## src/rtl/safecrack_autodialer.sv

```systemverilog
// safecrack_autodialer: brute-force keypad initiator for the safecrack lock.
// Sends a wake press followed by CODE_LEN digit presses per attempt, then
// classifies the lock's response (unlock / error / lockout) and steps the code.
// Optional build macro: SAFECRACK_AUTODIALER_STATS_EN builds the attempt and
// lockout counters; without it both ports read constant zero.
module safecrack_autodialer #(
  parameter int CLOCK_HZ     = 50_000_000,
  parameter int CODE_LEN     = 4,
  parameter int PRESS_CYC    = 4,
  parameter int GAP_CYC      = 4,
  parameter int SETTLE_CYC   = 8,
  parameter int ERR_WAIT_CYC = CLOCK_HZ / 5 + 16
) (
  input  logic                  clk,
  input  logic                  rst_n,
  input  logic                  start,
  input  logic                  abort,
  input  logic [2*CODE_LEN-1:0] start_code,
  input  logic [8:0]            lock_ledg,
  input  logic [17:0]           lock_ledr,
  output logic [3:0]            KEY_n,
  output logic                  busy,
  output logic                  found,
  output logic                  exhausted,
  output logic [2*CODE_LEN-1:0] found_code,
  output logic [2*CODE_LEN-1:0] cur_code,
  output logic [15:0]           attempts,
  output logic [7:0]            lockouts
);

  localparam int CW    = 2 * CODE_LEN;
  localparam int IDX_W = (CODE_LEN > 1) ? $clog2(CODE_LEN) : 1;

  typedef enum logic [3:0] {
    IDLE, WAKE_P, WAKE_G, DIG_P, DIG_G, SETTLE, EVAL,
    ERR_WAIT, LOCK_WAIT, FOUND, EXHAUSTED
  } state_t;

  state_t           state;
  logic [31:0]      cnt;
  logic [IDX_W-1:0] idx;
  logic [CW-1:0]    digits_sh;
  logic [CW-1:0]    start_lat;
  logic [CW-1:0]    next_code;
  logic             do_adv;

  // Only the status bits the dialer reacts to are consumed.
  logic unused_led_bits;
  assign unused_led_bits = ^{lock_ledg[6:0], lock_ledr[17:9], lock_ledr[7:0]};

  // Active-low one-hot key drive for a 2-bit digit.
  function automatic logic [3:0] key_drive(input logic [1:0] d);
    return ~(4'b0001 << d);
  endfunction

`ifdef SAFECRACK_AUTODIALER_STATS_EN
  function automatic logic [15:0] sat_inc16(input logic [15:0] v);
    return (v == 16'hFFFF) ? v : v + 16'd1;
  endfunction

  function automatic logic [7:0] sat_inc8(input logic [7:0] v);
    return (v == 8'hFF) ? v : v + 8'd1;
  endfunction
`else
  assign attempts = 16'd0;
  assign lockouts = 8'd0;
`endif

  assign next_code = cur_code + {{(CW-1){1'b0}}, 1'b1};

  // Attempt finished and the post-result wait has elapsed: step to the next code.
  always_comb begin
    do_adv = 1'b0;
    if (state == ERR_WAIT && cnt == 32'(ERR_WAIT_CYC - 1))
      do_adv = 1'b1;
    else if (state == LOCK_WAIT && !lock_ledr[8] && cnt == 32'(GAP_CYC - 1))
      do_adv = 1'b1;
  end

  // Main sequencer: key timing, result classification and code enumeration.
  always_ff @(posedge clk or negedge rst_n) begin
    if (!rst_n) begin
      state      <= IDLE;
      cnt        <= 32'd0;
      idx        <= '0;
      digits_sh  <= '0;
      start_lat  <= '0;
      KEY_n      <= 4'hF;
      busy       <= 1'b0;
      found      <= 1'b0;
      exhausted  <= 1'b0;
      found_code <= '0;
      cur_code   <= '0;
`ifdef SAFECRACK_AUTODIALER_STATS_EN
      attempts   <= 16'd0;
      lockouts   <= 8'd0;
`endif
    end else if (abort) begin
      state <= IDLE;
      cnt   <= 32'd0;
      KEY_n <= 4'hF;
      busy  <= 1'b0;
    end else begin
      case (state)
        IDLE, FOUND, EXHAUSTED: begin
          if (start && !lock_ledg[7]) begin
            state     <= WAKE_P;
            cnt       <= 32'd0;
            KEY_n     <= 4'hE;
            busy      <= 1'b1;
            found     <= 1'b0;
            exhausted <= 1'b0;
            cur_code  <= start_code;
            start_lat <= start_code;
`ifdef SAFECRACK_AUTODIALER_STATS_EN
            attempts  <= 16'd0;
            lockouts  <= 8'd0;
`endif
          end
        end

        WAKE_P: begin
          if (cnt == 32'(PRESS_CYC - 1)) begin
            state <= WAKE_G;
            cnt   <= 32'd0;
            KEY_n <= 4'hF;
          end else begin
            cnt <= cnt + 32'd1;
          end
        end

        WAKE_G: begin
          if (cnt == 32'(GAP_CYC - 1)) begin
            state     <= DIG_P;
            cnt       <= 32'd0;
            idx       <= '0;
            KEY_n     <= key_drive(cur_code[CW-1 -: 2]);
            digits_sh <= cur_code << 2;
          end else begin
            cnt <= cnt + 32'd1;
          end
        end

        DIG_P: begin
          if (cnt == 32'(PRESS_CYC - 1)) begin
            cnt   <= 32'd0;
            KEY_n <= 4'hF;
            // The final gap is absorbed into the settle window.
            if (idx == IDX_W'(CODE_LEN - 1))
              state <= SETTLE;
            else
              state <= DIG_G;
          end else begin
            cnt <= cnt + 32'd1;
          end
        end

        DIG_G: begin
          if (cnt == 32'(GAP_CYC - 1)) begin
            state     <= DIG_P;
            cnt       <= 32'd0;
            idx       <= idx + 1'b1;
            KEY_n     <= key_drive(digits_sh[CW-1 -: 2]);
            digits_sh <= digits_sh << 2;
          end else begin
            cnt <= cnt + 32'd1;
          end
        end

        SETTLE: begin
          if (cnt == 32'(SETTLE_CYC - 1)) begin
            state <= EVAL;
            cnt   <= 32'd0;
`ifdef SAFECRACK_AUTODIALER_STATS_EN
            attempts <= sat_inc16(attempts);
`endif
          end else begin
            cnt <= cnt + 32'd1;
          end
        end

        EVAL: begin
          cnt <= 32'd0;
          if (lock_ledg[7]) begin
            state <= IDLE;
            busy  <= 1'b0;
          end else if (lock_ledg[8]) begin
            state      <= FOUND;
            busy       <= 1'b0;
            found      <= 1'b1;
            found_code <= cur_code;
          end else if (lock_ledr[8]) begin
            state <= LOCK_WAIT;
`ifdef SAFECRACK_AUTODIALER_STATS_EN
            lockouts <= sat_inc8(lockouts);
`endif
          end else begin
            state <= ERR_WAIT;
          end
        end

        ERR_WAIT, LOCK_WAIT: begin
          if (do_adv) begin
            cnt      <= 32'd0;
            cur_code <= next_code;
            if (next_code == start_lat) begin
              state     <= EXHAUSTED;
              busy      <= 1'b0;
              exhausted <= 1'b1;
            end else begin
              state <= WAKE_P;
              KEY_n <= 4'hE;
            end
          end else if (state == LOCK_WAIT && lock_ledr[8]) begin
            // Gap timing restarts once the lockout indicator drops.
            cnt <= 32'd0;
          end else begin
            cnt <= cnt + 32'd1;
          end
        end

        default: begin
          state <= IDLE;
          cnt   <= 32'd0;
          KEY_n <= 4'hF;
          busy  <= 1'b0;
        end
      endcase
    end
  end

endmodule

```

## config.mk

```make
export PLATFORM = ihp-sg13g2
export DESIGN_NAME = safecrack_autodialer
export DESIGN_NICKNAME = d
export VERILOG_FILES = /design/src/rtl/safecrack_autodialer.sv
export SDC_FILE = /design/constraint.sdc
export NUM_CORES = 1
export LEC_CHECK = 0
export ABC_AREA = 1
export BUFFER_PORTS_ARGS = -buffer_cell sg13g2_buf_2
export CORE_UTILIZATION = 39
export CTS_CLUSTER_DIAMETER = 30
export DETAILED_ROUTE_END_ITERATION = 7
export PLACE_DENSITY_LB_ADDON = 0.1
export SLEW_MARGIN = 20
export SYNTH_ARGS = -nofsm -noshare
export SYNTH_HDL_FRONTEND = slang
export SYNTH_SLANG_ARGS = --single-unit
```

## constraint.sdc

```tcl
create_clock -name clk -period 4.3 [get_ports clk]
set_input_delay 0.86 -clock clk [delete_from_list [all_inputs] [get_ports clk]]
set_output_delay 0.86 -clock clk [all_outputs]
set_load 0.02 [all_outputs]
```

## ihp-sg13g2_excerpts/config.mk

```make
# From ihp-sg13g2/config.mk (excerpt)
# A value set with ?= is a default, which the design's own settings replace.
export DONT_USE_CELLS += \
sg13g2_lgcp_1 \
sg13g2_sighold \
sg13g2_slgcp_1 \
sg13g2_dfrbp_2
export IO_PLACER_V ?= Metal2
export IO_PLACER_H ?= Metal3
export CORE_MARGIN ?= 17.5
export PLACE_DENSITY ?= 0.65
export MIN_ROUTING_LAYER    ?= Metal2
export MAX_ROUTING_LAYER    ?= Metal5
```

## ihp-sg13g2_excerpts/tech.lef

```lef
# From ihp-sg13g2/lef/sg13g2_tech.lef (excerpt)
LAYER Metal2
  TYPE ROUTING ;
  DIRECTION VERTICAL ;
  PITCH 0.48 ;
  WIDTH 0.20 ;
END Metal2
LAYER Metal3
  TYPE ROUTING ;
  DIRECTION HORIZONTAL ;
  PITCH 0.42 ;
  WIDTH 0.20 ;
END Metal3
LAYER Metal4
  TYPE ROUTING ;
  DIRECTION VERTICAL ;
  PITCH 0.48 ;
  WIDTH 0.20 ;
END Metal4
LAYER Metal5
  TYPE ROUTING ;
  DIRECTION HORIZONTAL ;
  PITCH 0.42 ;
  WIDTH 0.20 ;
END Metal5
# From ihp-sg13g2/lef/sg13g2_stdcell.lef (excerpt)
SITE CoreSite
  CLASS CORE ;
  SIZE 0.48 BY 3.78 ;
END CoreSite
```

## ihp-sg13g2_excerpts/setRC.tcl

```tcl
# From ihp-sg13g2/setRC.tcl (excerpt)
# kohm/um and pF/um, for estimates until the routed wires are extracted.
set_layer_rc -layer Metal2 -resistance 2.53519E-03 -capacitance 1.69121E-04
set_layer_rc -layer Metal3 -resistance 1.54329E-03 -capacitance 1.82832E-04
set_layer_rc -layer Metal4 -resistance 6.31424E-04 -capacitance 1.66454E-04
set_layer_rc -layer Metal5 -resistance 6.84051E-04 -capacitance 8.57431E-05
set_wire_rc -signal -resistance 2.07259E-03 -capacitance 1.73072E-04
set_wire_rc -clock -resistance 2.48603E-03 -capacitance 1.44812E-04
```

## ihp-sg13g2_excerpts/cells.lib

```liberty
/* An excerpt, not the whole library; the values are those that the flow read. Cells: for some kinds
   of gate, the type with the most instances after synthesis (run 1). It also covers part of the
   worst setup path after synthesis (run 1). Delay tables are given for some arcs of that path, cut
   to the rows and columns near its slews and loads. Everything else is left out. */
/* ihp-sg13g2/lib/sg13g2_stdcell_typ_1p20V_25C.lib */
library (sg13g2_stdcell_typ_1p20V_25C) {
  delay_model : table_lookup;
  capacitive_load_unit (1,pf);
  leakage_power_unit : "1pW";
  time_unit : "1ns";
  voltage_unit : "1V";
  nom_temperature : 25;
  nom_voltage : 1.2;
  operating_conditions (sg13g2_stdcell_typ_1p20V_25C) {
    process : 1;
    temperature : 25;
    voltage : 1.2;
  }
  lu_table_template (TIMING_DELAY_7x7ds1) {
    variable_1 : input_net_transition;
    variable_2 : total_output_net_capacitance;
  }
  cell (sg13g2_buf_1) {
    area : 7.2576;
    pin (X) {
      direction : "output";
      function : "A";
      timing () {
        related_pin : "A";
        timing_sense : positive_unate;
        timing_type : combinational;
        cell_rise (TIMING_DELAY_7x7ds1) {
          index_1 ("0.0186, 0.0966");
          index_2 ("0.001, 0.0234, 0.039");
          values ( \
            "0.0497009, 0.115315, 0.158891", \
            "0.0829743, 0.149228, 0.192875" \
          );
        }
      }
    }
    pin (A) {
      direction : "input";
      capacitance : 0.00226339;
    }
  }
  cell (sg13g2_inv_1) {
    area : 5.4432;
    cell_leakage_power : 63.0032;
    pin (Y) {
      direction : "output";
      function : "!(A)";
    }
    pin (A) {
      direction : "input";
      capacitance : 0.00286745;
    }
  }
  cell (sg13g2_nand2_1) {
    area : 7.2576;
    cell_leakage_power : 81.2456;
    pin (Y) {
      direction : "output";
      function : "!(A*B)";
    }
    pin (A) {
      direction : "input";
      capacitance : 0.00288593;
    }
    pin (B) {
      direction : "input";
      capacitance : 0.00297812;
    }
  }
  cell (sg13g2_nand2b_1) {
    area : 9.072;
    pin (Y) {
      direction : "output";
      function : "!(!A_N*B)";
      timing () {
        related_pin : "A_N";
        timing_sense : positive_unate;
        timing_type : combinational;
        cell_fall (TIMING_DELAY_7x7ds1) {
          index_1 ("0.0186, 0.0966, 0.174");
          index_2 ("0.001, 0.0234, 0.039");
          values ( \
            "0.0626503, 0.158686, 0.222765", \
            "0.0948581, 0.191487, 0.25572", \
            "0.11484, 0.211766, 0.276001" \
          );
        }
      }
    }
    pin (A_N) {
      direction : "input";
      capacitance : 0.00224218;
    }
    pin (B) {
      direction : "input";
      capacitance : 0.00302537;
    }
  }
  cell (sg13g2_nand3_1) {
    area : 9.072;
    pin (Y) {
      direction : "output";
      function : "!(A*B*C)";
      timing () {
        related_pin : "C";
        timing_sense : negative_unate;
        timing_type : combinational;
        cell_rise (TIMING_DELAY_7x7ds1) {
          index_1 ("0.0186, 0.0966");
          index_2 ("0.001, 0.0234");
          values ( \
            "0.0313866, 0.0958941", \
            "0.0617536, 0.139592" \
          );
        }
      }
    }
    pin (A) {
      direction : "input";
      capacitance : 0.00287977;
    }
    pin (B) {
      direction : "input";
      capacitance : 0.00300949;
    }
    pin (C) {
      direction : "input";
      capacitance : 0.00297917;
    }
  }
  cell (sg13g2_nor2_1) {
    area : 7.2576;
    cell_leakage_power : 82.9235;
    pin (Y) {
      direction : "output";
      function : "!(A+B)";
    }
    pin (A) {
      direction : "input";
      capacitance : 0.00304068;
    }
    pin (B) {
      direction : "input";
      capacitance : 0.00291906;
    }
  }
  cell (sg13g2_nor4_2) {
    area : 21.7728;
    pin (Y) {
      direction : "output";
      function : "!(A+B+C+D)";
      timing () {
        related_pin : "D";
        timing_sense : negative_unate;
        timing_type : combinational;
        cell_rise (TIMING_DELAY_7x7ds1) {
          index_1 ("0.0186, 0.0966");
          index_2 ("0.001, 0.0468");
          values ( \
            "0.0622659, 0.339914", \
            "0.0865372, 0.365531" \
          );
        }
      }
    }
    pin (A) {
      direction : "input";
      capacitance : 0.00575888;
    }
    pin (B) {
      direction : "input";
      capacitance : 0.00571716;
    }
    pin (C) {
      direction : "input";
      capacitance : 0.00567206;
    }
    pin (D) {
      direction : "input";
      capacitance : 0.00553397;
    }
  }
}
```

Cells and area after synthesis (run 1), for the excerpt's cell types
- cells by type (cell ; number ; area (µm²)):
    nand2_1 ; 133 ; 965.3
    nor2_1 ; 79 ; 573.4
    inv_1 ; 79 ; 430.0
    nand3_1 ; 38 ; 344.7
    buf_1 ; 36 ; 261.3
    nand2b_1 ; 6 ; 54.4
    nor4_2 ; 2 ; 43.5
    types not in the excerpt (21) ; 231 ; 5249.0
    total ; 604 ; 7921.6

Slew, load and delay along the worst setup path after synthesis (run 1)
Ideal clock, no wire load.
- path type: input to register
- arrival at the input port: 0.8600 ns
- arcs (cell ; pins ; edges ; slew at the input (ns) ; fanout ; output load (pF) ; arc delay (ns)):
    nand2b_1 ; A_N -> Y ; fall -> fall ; 0.0000 ; 2 ; 0.0057 ; 0.0752
    nand3_1 ; C -> Y ; fall -> rise ; 0.0477 ; 1 ; 0.0023 ; 0.0467
    buf_1 ; A -> X ; rise -> rise ; 0.0375 ; 9 ; 0.0291 ; 0.1394
    nand2_1 ; B -> Y ; rise -> fall ; 0.1266 ; 2 ; 0.0060 ; 0.0901
    nor2b_1 ; A -> Y ; fall -> rise ; 0.0666 ; 4 ; 0.0114 ; 0.1148
    nand2_1 ; A -> Y ; rise -> fall ; 0.1176 ; 3 ; 0.0115 ; 0.1122
    nor4_2 ; D -> Y ; fall -> rise ; 0.0908 ; 3 ; 0.0089 ; 0.1328
    nand2_1 ; A -> Y ; rise -> fall ; 0.1418 ; 2 ; 0.0059 ; 0.0879
    nand2_1 ; A -> Y ; fall -> rise ; 0.0666 ; 1 ; 0.0030 ; 0.0425
    nor2_1 ; B -> Y ; rise -> fall ; 0.0397 ; 1 ; 0.0014 ; 0.0288
- data arrival time: 1.7303 ns
- data required time: 4.1818 ns
- setup slack: 2.4515 ns

==> results of run 1 <==
-- state kept, by name, indices dropped and copies added, names as in the netlist --
signal	flops
cnt	32
cur_code	8
found_code	8
start_lat	8
digits_sh	6
KEY_n	4
state	4
idx	2
busy	1
exhausted	1
found	1
-- power breakdown --
group | internal [mW] | switching [mW]
logic | 0.183 | 0.346
clock network | 0.559 | 0.245
registers | 1.11 | 0.0706
total | 1.85 | 0.661
-- path summary, 6_finish.rpt --
path	from	slack (ps)	to
min in group asynchronous	rst_n	810	found_code[5]
setup reg to reg	state[3]	2490	start_lat[2]
max in group asynchronous	rst_n	2550	cnt[13]
setup / recovery	lock_ledg[7]	2350	cnt[31]
hold / removal	idx[1]	280	idx[1]
hold reg to reg	idx[1]	280	idx[1]
-- routing by layer --
layer	GRT usage, %	vias to the layer above	wire [µm]
Metal1	-	2090	-
Metal4	0.115	0	347
Metal2	17.8	1741	8410
Metal3	10.7	63	6580
Metal5	0	-	0
-- cells in the final DEF (no fill, tap or decap), types with 2 or more instances in the layout --
master / synthesis / routed
nor2b_1: 5 / 5
tielo: 1 / 24
buf_16: 0 / 16
xor2_1: 2 / 2
mux2_1: 2 / 2
nand3_1: 38 / 38
nor2_2: 5 / 5
nand2b_1: 6 / 6
o21ai_1: 44 / 44
and2_1: 3 / 3
inv_1: 79 / 84
and3_1: 2 / 2
buf_1: 36 / 29
a21oi_1: 40 / 40
nor4_2: 2 / 2
nor3_1: 21 / 21
nand3b_1: 4 / 4
buf_2: 0 / 37
xnor2_1: 7 / 7
a221oi_1: 3 / 3
nor2_1: 79 / 79
nor3_2: 2 / 2
dfrbpq_1: 75 / 75
nand2_2: 3 / 3
nand2_1: 133 / 133
nand4_1: 7 / 7
-- area by class of cell --
class                   count  area (µm²)  area share, %
inverters                  80         437           4.79
clock buffers              17         749           8.22
flip-flops and latches     75        3670           40.3
tie cells                  24         174           1.91
multi-input cells         410        3510           38.5
clock inverters             5        27.2          0.298
repair buffers             66         546           5.99
-- worst max-delay path: stages --
cell and delay [ps]:
buf_2 60, nand2b_1 120, nand3_1 120, buf_1 210, inv_1 120, buf_1 180
nor3_2 230, nand2_2 90, nand2_1 40, nor2b_1 90
-- cell families (layout without fill, tap and decap cells) --
group	after synthesis	in the layout
AND/OR/NAND/NOR	310	310
buffers and inverters	118	168
AO/OA/AOI/OAI	89	89
flip-flops	75	75
XOR/XNOR	9	9
multiplexers	2	2
other	1	24
-- stage by stage --
| step | cells | utilization, % | hold slack [ps] | cell area [µm²] |
|---|---|---|---|---|
| floorplan | 627 | - | 261 | 8090 |
| global placement | 655 | 42.0 | 275 | 8340 |
| detailed placement | 655 | 42.0 | 279 | 8340 |
| CTS | 677 | 45.9 | 287 | 9120 |
| global route | 677 | 45.9 | 306 | 9120 |
| finish | 677 | 45.9 | 284 | 9120 |
==> impl_metrics.csv, run 1 <==
group,metric,value,unit
sta,fanout_violations,1,
critical_path,cp_max_fo,8,
synth,synth.avg_cell_area,13.1,µm²
die,taps,0,
synth,syn-instance-count,604,
global_routing,grt_max_degree,17,
worst_hold_path,hp-class,"reg -> reg",
synth,synth_most_common_cell,"nand2_1",
global_routing,track_usage,6.96,%
sta,rsz0062_at_grt,"false",
clock_network,clk_pin_slew_worst_paths,30,ps
global_routing,grt_overflow_total,0,
sta,clock_skew,4.99,ps
synth,synth_area_leader_cell,"dfrbpq_1",
global_routing,antenna_found_initial,0,
die,start_util,39.9,%
critical_path,crit_type,"in -> reg",
placed_design,hpwl,12300,µm
finish,drive_above_1_share,9.90,%
route,antenna_left,0,
placed_design,place_congestion,0.517,
flow_run,cap_violations,0,
clock_network,htree_levels,4,
finish,syn_to_final_growth,15.1,%
clock_network,post_cts_resized,0,
power_and_ir_drop,leakage,708,nW
sta,min_period,1950,ps
critical_path,r2r_cells,10,
clock_network,cts_tree,"built",
power_and_ir_drop,ir_worst_vdd,0.00469,V
synth,synthSimpleGateAreaFrac,31.8,%
sta,slew_headroom,86.5,%
power_and_ir_drop,power.density,275,mW/mm²
critical_path,endpoint_kind,"flip-flop",
power_and_ir_drop,power,2.51,mW
synth,seq_area_frac_synth,46.4,%
synth,synth_compound_area_share,10.5,%
placed_design,portBuffers,37,
status,violations,"max-fanout violations",
sta,setup_viol,0,
finish,num-fill-cells,1237,
finish,nets,713,
worst_hold_path,min_path_cells,2,
die,die_w,178,µm
critical_path,cp-start-kind,"input port",
synth,synth_warnings,1,
global_routing,grt_pass1_wl,25200,µm
route,drtPass1Iterations,4,
clock_network,clk_latency,290,ps
synth,synth_area,0.00792,mm²
sta,fin_ws,2350,ps
clock_network,cts_hold_buffers,0,
synth,synth_mux_area_share,0.458,%
synth,synthXorXnorAreaFrac,1.65,%
clock_network,cts_setup_buffers,0,
sta,period_share,45.4,%
route,wl_per_cell,22.7,µm
clock_network,cts-root-buf,"buf_8",
critical_path,cp.arrival,2120,ps
synth,synth_common_cells,"nand2_1 (133), inv_1 (79), nor2_1 (79), dfrbpq_1 (75), o21ai_1 (44)",
clock_network,cts_buffers,17,
sta,maxSlewViolCount,0,
critical_path,critPathRequiredTime,4470,ps
synth,synth_area_leaders,"dfrbpq_1 (46%), nand2_1 (12%), nor2_1 (7.2%)",
route,drcViolationCount,0,
global_routing,grt_pass1_vias,4092,
sta,finalHoldViolCount,0,
placed_design,dp_slack,2050,ps
clock_network,clkSinkCount,75,
sta,max_freq,512,MHz
synth,ys_seq_elements,75,
route,dr_total_vias,3894,
synth,synth_top_area_share,46.4,%
clock_network,clockBufferDepth,2,
synth,synth_comb_area_leader,"simple AND/OR/NAND/NOR gates",
route,wl,15300,µm
route,drt_iter0_drc,198,
die,chipHeight,178,µm
route,avgViaCountPerCell,5.75,
synth,synthDistinctLibCells,28,
die,dieArea,0.0315,mm²
die,core,0.0199,mm²
die,io_pins,86,
sta,tns,0,ps
status,outcome,"finished with violations",
sta,tightest_slew,338,ps
synth,synthFlopType,"dfrbpq_1",
finish,n_antenna_cell,0,
die,rows,37,
Note: power is estimated with default switching activity, not from simulation.
==> run 2: changes to the inputs <==
clock period = 1.9 ns   (was 4.3 ns; I/O delays follow)
==> run 2 against run 1 <==
The run still ends with max-fanout violations unresolved. Register-to-register slack worse by 2300 ps. Final cell count is 2.2% higher. First-iteration DRC count is 27% lower. Total power is 130% higher. Sequential power is 130% higher. Clock skew is 1.0 ps lower. Global-route usage hardly changed. Sequential share of layout area is 0.53 points lower. Clock power is 130% higher. Setup slack worse by 2100 ps. Combinational power is 130% higher. Non-clock buffer count is 15 higher. Critical path type is now reg -> reg.
==> impl_metrics.csv, run 2 (synthesized netlist as in run 1, its figures left out) <==
group,metric,value,unit
critical_path,rr_startpoint,"cnt[25]",
power_and_ir_drop,power,5.71,mW
finish,layout_commonest_cell,"nand2_1",
critical_path,cp-start-kind,"flip-flop",
global_routing,grt_pass1_vias,4084,
clock_network,clkSinkCount,75,
die,core,0.0199,mm²
critical_path,crit_path_start,"cnt[25]",
power_and_ir_drop,netSwitchingFraction,26.3,%
finish,largest_register_ffs,32,
finish,nets,728,
sta,max_freq,601,MHz
critical_path,reg2reg_to,"state[2]",
placed_design,hpwl,12600,µm
critical_path,cp.arrival,1840,ps
route,antenna_left,0,
route,wl,15700,µm
placed_design,portBuffers,37,
critical_path,path_cells,"inv_1, nand4_1, nor2_1, nand2_1, nor2b_1, nand3_1, nand3_1, nand3_1, nor2_1, nand2_1, nand2_1",
worst_hold_path,min_path_cells,3,
sta,tightest_slew,325,ps
power_and_ir_drop,ir_worst_vdd,0.0115,V
route,wl_per_cell,22.7,µm
critical_path,cpPeakStageDelay,230,ps
critical_path,crit_end,"state[2]",
global_routing,track_usage,6.97,%
finish,drive_above_1_share,10.3,%
finish,finalCoreUtilization,46.5,%
finish,final_cell_mix,"nand2_1 (133), inv_1 (84), nor2_1 (79), dfrbpq_1 (75), o21ai_1 (44)",
sta,maxSlewViolCount,0,
route,drt_iter0_drc,145,
route,avgViaCountPerCell,5.65,
die,rows,37,
clock_network,cts_hold_buffers,0,
placed_design,place_congestion,0.502,
finish,design_area,0.00924,mm²
die,io_pins,86,
power_and_ir_drop,combPwrFrac,21.7,%
power_and_ir_drop,internal_power,4.21,mW
status,outcome,"finished with violations",
die,dieArea,0.0315,mm²
global_routing,grt_pass1_wl,25100,µm
sta,holdWs,266,ps
worst_hold_path,hp-class,"in -> reg",
sta,setup_viol,0,
sta,clock_skew,3.94,ps
flow_run,cap_violations,0,
sta,min_period,1660,ps
power_and_ir_drop,p_sw,1.51,mW
critical_path,endpoint_kind,"flip-flop",
critical_path,reg2reg_slack,240,ps
power_and_ir_drop,leakage,700,nW
sta,rsz0062_at_grt,"false",
global_routing,grt_max_degree,17,
global_routing,grt_overflow_total,0,
power_and_ir_drop,p_seq_share,46.5,%
clock_network,htree_levels,4,
route,drcViolationCount,0,
clock_network,cts-root-buf,"buf_8",
clock_network,cts_tree,"built",
critical_path,crit_type,"reg -> reg",
die,chipHeight,178,µm
route,dr_total_vias,3907,
critical_path,r2r_cells,11,
critical_path,cp_max_fo,5,
die,start_util,39.9,%
finish,n_antenna_cell,0,
power_and_ir_drop,power.share.clock,31.8,%
clock_network,clk_latency,290,ps
sta,period_share,87.5,%
finish,syn_to_final_growth,16.7,%
critical_path,crit_slowest_cell,"nand3_1",
clock_network,cts_buffers,17,
clock_network,clockBufferDepth,2,
route,drtPass1Iterations,4,
sta,slew_headroom,87.0,%
sta,tns,0,ps
sta,finalHoldViolCount,0,
status,violations,"max-fanout violations",
global_routing,antenna_found_initial,0,
die,taps,0,
critical_path,critPathRequiredTime,2080,ps
die,die_w,178,µm
power_and_ir_drop,power.density,618,mW/mm²
placed_design,dpl-instance-area,0.00845,mm²
sta,fanout_violations,1,
finish,top_register,"cnt",
clock_network,clk_pin_slew_worst_paths,30,ps
## run 2: final cells by class
class                      count  area [µm²]
sequential                    75        3670
multi-input combinational    410        3510
clock inverter                 5        27.2
fill                        1249       10600
clock buffer                  17         749
inverter                      80         437
timing repair buffer          81         668
tie                           24         174
## run 2: metal layers
layer / vias up / track usage (%) / wire (µm)
Metal2: 1737 / 17.2 / 8480
Metal3: 47 / 11.3 / 7020
Metal4: 0 / 0 / 221
Metal1: 2123 / - / -
Metal5: - / 0 / 0
## run 2: critical path: cells and delay by family, from the launching register on
kind                   cells  cell delay [ps]
buffers and inverters      1               70
DFF                        1              170
and+or+nand+nor           10             1290
## run 2: timing repair
item / in CTS / in global routing
setup endpoints to repair: 0 / 9
gates resized for setup: 0 / 1
setup buffers: 0 / 2
## run 2: power groups by stage
| stage | clock (mW) | combinational, mW | sequential (mW) |
|---|---|---|---|
| floorplan | 0 | 0.823 | 2.68 |
| global placement | 0 | 1.24 | 2.68 |
| detailed placement | 0 | 1.24 | 2.68 |
| CTS | 1.85 | 1.25 | 2.66 |
| global route | 1.92 | 1.41 | 2.69 |
| finish | 1.82 | 1.24 | 2.66 |
## run 2: worst min-delay path by stage
| stage | startpoint | end | slack, ps |
|---|---|---|---|
| 6_report | start_code[5] | start_lat[5] | 270 |
| 4_1_cts | start_code[5] | start_lat[5] | 250 |
| 5_1_grt | start_code[3] | start_lat[3] | 260 |
| 3_3_place_gp | idx[1] | idx[1] | 270 |
| 3_5_place_dp | idx[1] | idx[1] | 280 |
| 2_1_floorplan | idx[1] | idx[1] | 260 |
## run 2: through the flow
stage | std cells | setup WS [ps]
2_1_floorplan | 627 | 397
3_3_place_gp | 668 | 188
3_5_place_dp | 668 | 200
4_1_cts | 690 | 167
5_1_grt | 692 | 1.72
6_report | 692 | 237
